**src/rtl/ahb_gpio_slave_pkg.sv**
```systemverilog
// Shared definitions for the AHB GPIO responder: transfer size, register word indices,
// response FSM states and the decode helper.
package ahb_gpio_slave_pkg;

  localparam logic [2:0] HSIZE_WORD = 3'b010;

  localparam logic [5:0] IDX_LED    = 6'd0;  // 0x00
  localparam logic [5:0] IDX_SW     = 6'd1;  // 0x04
  localparam logic [5:0] IDX_SW_CHG = 6'd2;  // 0x08
  localparam logic [5:0] IDX_IRQ_EN = 6'd3;  // 0x0C

  typedef enum logic [2:0] {
    ST_IDLE = 3'd0,
    ST_WAIT = 3'd1,
    ST_DONE = 3'd2,
    ST_ERR1 = 3'd3,
    ST_ERR2 = 3'd4
  } state_e;

  function automatic logic xfer_legal(input logic [5:0] idx, input logic [2:0] size);
    return (idx <= IDX_IRQ_EN) && (size == HSIZE_WORD);
  endfunction

endpackage

```
**src/rtl/ahb_gpio_slave_sw_sync_edge.sv**
```systemverilog
// Two-flop synchroniser for the switch inputs plus a per-bit change pulse
// against the previous synchronised value.
module ahb_gpio_slave_sw_sync_edge (
  input  logic        clk,
  input  logic        reset,
  input  logic [31:0] sw_i,
  output logic [31:0] sw_o,
  output logic [31:0] chg_o
);

  logic [31:0] sync1_q, sync2_q, prev_q;

  always_ff @(posedge clk) begin
    if (reset) begin
      sync1_q <= '0;
      sync2_q <= '0;
      prev_q  <= '0;
    end else begin
      sync1_q <= sw_i;
      sync2_q <= sync1_q;
      prev_q  <= sync2_q;
    end
  end

  // prev_q is what software reads, so the change bit lands in the same cycle as the value
  assign chg_o = sync2_q ^ prev_q;
  assign sw_o  = prev_q;

endmodule

```
**src/rtl/ahb_gpio_slave.sv**
```systemverilog
// AHB-Lite GPIO responder: LED register, synchronised switch readback,
// sticky switch-change status with interrupt enable and a registered irq.
//
// state   | meaning
// IDLE    | no data phase in progress, HREADYOUT=1
// WAIT    | OKAY transfer stalling, counter runs down to zero
// DONE    | OKAY data phase completes, write commits on this edge
// ERR1    | first ERROR cycle, HREADYOUT=0
// ERR2    | second ERROR cycle, HREADYOUT=1
module ahb_gpio_slave
  import ahb_gpio_slave_pkg::*;
#(
  parameter int          WAIT_STATES = 1,
  parameter logic [31:0] LED_RESET   = 32'h0000_0000
) (
  input  logic        clk,
  input  logic        reset,
  input  logic        HSEL,
  input  logic [7:0]  HADDR,
  input  logic [1:0]  HTRANS,
  input  logic        HWRITE,
  input  logic [2:0]  HSIZE,
  input  logic [31:0] HWDATA,
  input  logic        HREADY,
  output logic [31:0] HRDATA,
  output logic        HREADYOUT,
  output logic        HRESP,
  input  logic [31:0] SW,
  output logic [31:0] LED,
  output logic        irq
);

  localparam logic [1:0] WS_LOAD = (WAIT_STATES > 0) ? 2'(WAIT_STATES - 1) : 2'd0;

  state_e      state_q, state_d;
  logic [1:0]  cnt_q, cnt_d;
  logic [5:0]  addr_q;
  logic        write_q;
  logic [31:0] led_q, chg_q, en_q;
  logic        irq_q;
  logic [31:0] sw_sync, sw_chg, chg_clr;
  logic        accept, legal, wr_en;
  logic [2:0]  unused_bits;

  assign unused_bits = {HADDR[1:0], HTRANS[0]};
  assign accept      = HSEL & HREADY & HTRANS[1];
  assign legal       = xfer_legal(HADDR[7:2], HSIZE);

  ahb_gpio_slave_sw_sync_edge u_sw (
    .clk   (clk),
    .reset (reset),
    .sw_i  (SW),
    .sw_o  (sw_sync),
    .chg_o (sw_chg)
  );

  always_ff @(posedge clk) begin
    if (reset) begin
      state_q <= ST_IDLE;
      cnt_q   <= '0;
      addr_q  <= '0;
      write_q <= 1'b0;
    end else begin
      state_q <= state_d;
      cnt_q   <= cnt_d;
      if (accept) begin
        addr_q  <= HADDR[7:2];
        write_q <= HWRITE;
      end
    end
  end

  always_comb begin
    state_d   = state_q;
    cnt_d     = cnt_q;
    HREADYOUT = 1'b1;
    HRESP     = 1'b0;
    case (state_q)
      ST_IDLE, ST_DONE, ST_ERR2: begin
        HRESP = (state_q == ST_ERR2);
        if (!accept)                state_d = ST_IDLE;
        else if (!legal)            state_d = ST_ERR1;
        else if (WAIT_STATES == 0)  state_d = ST_DONE;
        else begin
          state_d = ST_WAIT;
          cnt_d   = WS_LOAD;
        end
      end
      ST_WAIT: begin
        HREADYOUT = 1'b0;
        if (cnt_q == 2'd0) state_d = ST_DONE;
        else               cnt_d   = cnt_q - 2'd1;
      end
      ST_ERR1: begin
        HREADYOUT = 1'b0;
        HRESP     = 1'b1;
        state_d   = ST_ERR2;
      end
      default: state_d = ST_IDLE;
    endcase
  end

  assign wr_en   = (state_q == ST_DONE) && write_q;
  assign chg_clr = (wr_en && addr_q == IDX_SW_CHG) ? HWDATA : 32'h0;

  always_ff @(posedge clk) begin
    if (reset) begin
      led_q <= LED_RESET;
      chg_q <= '0;
      en_q  <= '0;
      irq_q <= 1'b0;
    end else begin
      if (wr_en && addr_q == IDX_LED)    led_q <= HWDATA;
      if (wr_en && addr_q == IDX_IRQ_EN) en_q  <= HWDATA;
      // OR-ing the new pulses after the clear lets a same-cycle toggle survive W1C
      chg_q <= (chg_q & ~chg_clr) | sw_chg;
      irq_q <= |(chg_q & en_q);
    end
  end

  always_comb begin
    HRDATA = '0;
    if (state_q == ST_DONE && !write_q) begin
      case (addr_q)
        IDX_LED:    HRDATA = led_q;
        IDX_SW:     HRDATA = sw_sync;
        IDX_SW_CHG: HRDATA = chg_q;
        IDX_IRQ_EN: HRDATA = en_q;
        default:    HRDATA = '0;
      endcase
    end
  end

  assign LED = led_q;
  assign irq = irq_q;

endmodule

```
**config.mk**
```make
export PLATFORM = asap7
export DESIGN_NAME = ahb_gpio_slave
export DESIGN_NICKNAME = d
export VERILOG_FILES = /design/src/rtl/ahb_gpio_slave_pkg.sv /design/src/rtl/ahb_gpio_slave_sw_sync_edge.sv /design/src/rtl/ahb_gpio_slave.sv
export SDC_FILE = /design/constraint.sdc
export NUM_CORES = 1
export LEC_CHECK = 0
export BUFFER_PORTS_ARGS = -buffer_cell BUFx2_ASAP7_75t_R
export CORE_ASPECT_RATIO = 0.9
export CORE_UTILIZATION = 40
export CORNER = TC
export DETAILED_ROUTE_END_ITERATION = 10
export PLACE_DENSITY = 0.72
export SLEW_MARGIN = 20
export SYNTH_ARGS = -nofsm -noshare
export SYNTH_HDL_FRONTEND = slang
export SYNTH_SLANG_ARGS = --single-unit
```
**constraint.sdc**
```tcl
# times in ps, capacitances in fF
create_clock -name clk -period 420 [get_ports clk]
set_input_delay 84 -clock clk [delete_from_list [all_inputs] [get_ports clk]]
set_output_delay 84 -clock clk [all_outputs]
set_load 0.5 [all_outputs]
```
== Word level (Yosys, flattened, before mapping) ==
Index checks and enable logic that the tools add are counted.

* Output and inout port bits: 67
* Register bits after elaboration: 205
* Input bits: 82

* $lt $le $gt $ge: 1
* Muxes and demuxes: 13
* Eq/ne operators: 12
* Add/subtract/negate cells: 1
* Reduce and logical (&&, ||, !) cells: 15
* Bitwise logic cells: 7

{| class="wikitable"
|+ Operators by type and width
! kind !! number
|-
| $pmux 32 s4 || 1
|-
| $and 32x32->32 || 2
|-
| $mux 32 || 2
|-
| $not 32->32 || 1
|-
| $or 32x32->32 || 1
|-
| $reduce_or 32->1 || 1
|-
| $xor 32x32->32 || 1
|-
| $eq 6x2->1 const B || 2
|-
| $mux 2 || 5
|-
| $eq 3x2->1 const B || 3
|-
| $pmux 3 s3 || 1
|-
| $ne 2x2->1 const B || 4
|-
| $eq 6x1->1 const B || 1
|-
| $le 6x2->1 const B || 1
|-
| $logic_and 1x1->1 || 6
|-
| $logic_not 6->1 || 1
|-
| $pmux 2 s2 || 1
|-
| $reduce_and 4->1 || 1
|-
| $eq 3x1->1 const B || 1
|-
| $eq 3x3->1 const B || 1
|-
| $logic_not 3->1 || 1
|-
| $mux 3 || 1
|-
| $reduce_or 3->1 || 1
|-
| $and 1x1->1 || 2
|-
| other kinds (7) || 7
|}

== Longest topological paths before layout ==
* Word-level depth: 7
* Depth in mapped cells: 5
* Gate-level depth less buffers: 4

== By module ==
From an unflattened synthesis, not the netlist that was laid out.

* Cells, all modules: 932
* Area, all modules: 130.739 sq um

{| class="wikitable"
|+ Modules (own cells, without submodules)
! module !! cells an instance !! instances !! area an instance (sq um)
|-
| ahb_gpio_slave || 665 || 1 || 82.173
|-
| ahb_gpio_slave_sw_sync_edge || 267 || 1 || 48.566
|}

== Least setup slack after synthesis ==
Ideal clock, no wire load.

* Kind: register to output
* Start: reg addr_q[1]
* End: out HRDATA[10]
* Required time: 336.0 ps
* Slack: 110.1 ps
* Data arrival time: 225.9 ps
* Cell stages (with the launch flop): 6
* Path buffers: 1
* Cell sequence: DFFHQNx1 -> INVx1 -> NAND3x1 -> BUFx2 -> OAI22x1 -> OA21x2

* Word-level cells in the longest chain between the ends: 3
* Elaborated cells between the ends (all ways): 6
* Those cells by class: eq/ne (3); mux (2); reduce/logical (1)

{| class="wikitable"
|+ Ends and longest elaborated chain
! element !! RTL line !! RTL
|-
| start, declared || ahb_gpio_slave.sv:37 || <nowiki>logic [5:0] addr_q;</nowiki>
|-
| start signal, assigned || ahb_gpio_slave.sv:67 || <nowiki>addr_q <= HADDR[7:2];</nowiki>
|-
| $eq 6x2->1 (tied with other cells) || ahb_gpio_slave.sv:124 || <nowiki>case (addr_q)</nowiki>
|-
| $pmux 32 s4 (*) || ahb_gpio_slave.sv:124 ||
|-
| $mux 32 (*) || ahb_gpio_slave.sv:123 || <nowiki>if (state_q == ST_DONE && !write_q) begin</nowiki>
|-
| end, declared || ahb_gpio_slave.sv:25 || <nowiki>output logic [31:0] HRDATA,</nowiki>
|}

Every way passes the cells marked *; elsewhere a longest branch is shown, timed or not.

== Final worst setup path ==
* Start: reg addr_q[5]
* End: out HRDATA[20]

Same word-level chain as after synthesis.

==> summary.md <==
| Metric | Value |
|---|---|
| Status | `completed` |
| Delay-heaviest family, CP | `simple AND/OR/NAND/NOR gates` |
| Worst-path clk slew | `15 ps` |
| GRT Max-Usage Layer | `M2` |
| Clock Path Buffers | `3` |
| Yosys warns | `1` |
| Max-slew violations | `0` |
| Slew @ Worst Pin | `259.4 ps` |
| CP Cell Sequence | `AND4x2 > NAND3x1 > BUFx10 > OAI22x1 > OA21x2 > BUFx2` |
| GR Util M2 | `19.79%` |
| Initial Util | `40.94%` |
| GRT Overall Usage | `8.483%` |
| Crit-path max cell delay | `61 ps` |
| Die area | `377.3 µm²` |
| Final Setup Violations | `0` |
| Post-Syn Area | `121.4 µm²` |
| WP buf/inv | `2` |
| Worst rel slew slack | `18.94%` |
| Diode count | `0` |
| FF-to-FF Start | `addr_q[4]` |
| Setup crit end kind | `primary output` |
| IO Pins | `about 150` |
| Max VDD drop | `0.002578 V` |
| Final worst path period need | `417.0 ps` |
| Design Area, Final | `between 100 and 150 µm²` |
| Leak | `133.9 nW` |
| DP Wirelength | `1810 µm` |
| Hold_buf cts | `0` |
| Share of cells above drive strength 1 | `43.62%` |
| Max_cap viols | `0` |
| CP arrival | `roughly 330 ps` |
| RSZ-0062 raised after global routing | `true` |
| Maximum level of the CTS H-tree | `1` |
| Skew-Pair Late Insertion Delay | `96 ps` |
| Final period utilization | `99.27%` |
| M3 Usage GRT | `16.15%` |
| Vias in the first global route | `7619` |
| Via count | `8187` |
| WL final | `~2700 µm` |
| Starting DRT DRC Count | `222` |
| Nets | `~1000` |
| Critical path startpoint category | `flop` |
| CP required | `~340 ps` |
| Area of the multi-input gates | `54.15 µm²` |
| FF-to-FF setup slack | `57 ps` |
| Syn Area/Cell | `0.1477 µm²` |
| CP Class | `reg2out` |
| Pre-antenna DRT Iters | `4` |
| First-pass GRT wire length | `4052 µm` |
| Placed cell areas | `133.1 µm²` |
| Site Rows | `60` |
| Routed length per instance | `between 2 and 2.5 µm` |
| FILL cells | `1445` |
| Worst Setup SP | `addr_q[5]` |
| Area Overhead vs Synth | `15.97%` |
| Net Count, Synth | `904` |
| CTS tree | `built` |
| Clock Sinks | `205` |
| Final ANT Viol Nets | `0` |
| Die Wd | `about 20 µm` |
| Sequential share of the synthesized area | `between 40% and 50%` |
| Post-synthesis cell count | `822` |
| Tot Pwr | `1.159 mW` |
| Worst Hold Class | `in2reg` |
| Final GP Congestion | `0.5763` |
| Pwr per Cell Area | `8229 nW/µm²` |
| Fmax | `roughly 2400 MHz` |
| Synth unique cells | `26` |
| Slowest CP cell | `DFFHQNx1` |
| Final core occ | `47.48%` |
| Port-buffer cells | `approximately 150` |
| Worst Path Max Fanout | `18` |
| Final hold vios | `0` |
| DRC | `0` |
| Chip height | `18.53 µm` |
| Largest net degree at the start of global routing | `96` |
| FF+latch area | `59.78 µm²` |
| Layout Skew | `7.298 ps` |
| Root Buffer | `BUFx4` |
| Flops & latches, synth | `205` |
| Min-delay src | `SW[4]` |
| Vias per cell | `about 7.4` |
| CTS buffer count | `25` |
| GR M4 Demand/Resource | `3.115%` |
| Grt ovf | `0` |
| Core area | `296.6 µm²` |
[per-layer routing]
metal | wire (µm) | part of all wire [%]
M7 | 0 | 0
M6 | 0 | 0
M5 | 125 | 4.6
M4 | 293 | 11
M3 | 1223 | 45
M2 | 1056 | 39
[cell usage after synthesis]
master / count / area share [%]
AOI21x1: 33 / 3.2
AND5x1: 2 / 0.19
OA211x2: 72 / 6.9
DFFHQNx1: 205 / 49
OAI21x1: 1 / 0.096
OAI22x1: 80 / 9.6
AND3x1: 5 / 0.36
BUFx2: 53 / 3.2
XNOR2x2: 32 / 4.2
AOI211x1: 2 / 0.29
NAND3x1: 3 / 0.40
AND5x2: 1 / 0.24
OR5x1: 4 / 0.38
AND4x1: 2 / 0.17
BUFx6f: 3 / 0.36
NOR2x1: 64 / 4.6
OR4x1: 3 / 0.25
OR3x1: 3 / 0.22
OA21x2: 34 / 2.9
INVx1: 75 / 2.7
AOI22x1: 1 / 0.12
AO21x1: 64 / 4.6
OR2x2: 35 / 2.5
AND2x2: 35 / 2.5
NAND2x2: 1 / 0.12
NAND2x1: 9 / 0.65
[path summary, 6_finish.rpt]
| check | endpoint | cells after the start |
|---|---|---|
| worst max register to register | LED[16] | 6 |
| worst min-delay path | u_sw.sync1_q[4] | 2 |
| worst max-delay path | HRDATA[20] | 6 |
| worst min register to register | u_sw.sync2_q[9] | 1 |
[repair_timing]
action | CTS | global route
pin swaps | 2 | 5
gates resized for setup | 18 | 23
gates cloned | 0 | 1
setup buffers | 5 | 2
endpoints found under the setup margin | 32 | 32
[stage by stage]
step,setup WS [ps],setup TNS [ps],hold slack [ps],cells
floorplan,110.1,0,48.86,822
global placement,66.05,0,49.08,1048
detailed placement,66.10,0,49.08,1048
CTS,0.2395,0,3.843,1094
global route,-10.06,-187.3,0.9304,1099
finish,3.050,0,6.878,1099
[worst reg2reg max path, stage delays in order (launching register included)]
cell      delay (ps)
DFFHQNx1          61
AND5x2            55
NAND2x2           17
BUFx3             30
OR5x1            101
BUFx6f            52
OA211x2           39
[cells in the final DEF (no fill, tap or decap), types with 2 or more instances in the layout]
cell type,instances
OA21x2,34
DFFHQNx1,205
OA211x2,72
BUFx8,22
NOR2x1,64
NAND3x1,3
XNOR2x2,32
OR2x2,35
AND5x1,2
AOI21x1,33
BUFx10,3
AND3x1,5
BUFx3,22
OAI22x1,80
BUFx2,144
AND2x2,35
BUFx6f,11
OR4x1,3
OR5x1,4
INVx3,2
OR3x1,3
AOI211x1,2
BUFx4,4
AND4x2,2
AO21x1,64
NAND2x1,8
NAND2x2,2
BUFx4f,3
INVx1,74
BUFx12f,2
[sequential cells by signal, summed over array words and instances, names as in the netlist]
name	flops
LED	32
addr_q	6
chg_q	32
cnt_q	2
en_q	32
irq	1
state_q	3
u_sw.sw_o	32
u_sw.sync1_q	32
u_sw.sync2_q	32
write_q	1
[logic make-up after synthesis]
kind of cell / Yosys count / share of synthesized area [%]
and+or+nand+nor: 167 / 12.63
AOI/OAI and AO/OA: 287 / 27.67
buffers and inverters: 131 / 6.244
DFF: 205 / 49.23
xor gates and xnor gates: 32 / 4.227
[power breakdown]
| group | total, mW | switching (mW) | internal [mW] |
|---|---|---|---|
| Clock | 0.442 | 0.196 | 0.246 |
| Combinational | 0.0979 | 0.0524 | 0.0454 |
| Sequential | 0.619 | 0.0181 | 0.601 |
| Total | 1.16 | 0.267 | 0.892 |
[area by class of cell]
class / instances / area share [%]
clock buffer: 40 / 4.007
clock inverter: 1 / 0.05177
inverter: 75 / 2.350
multi-input combinational: 486 / 38.46
sequential: 205 / 42.45
tap: 120 / 2.485
timing repair buffer: 172 / 10.20
Note: power is estimated with default switching activity, not from simulation.
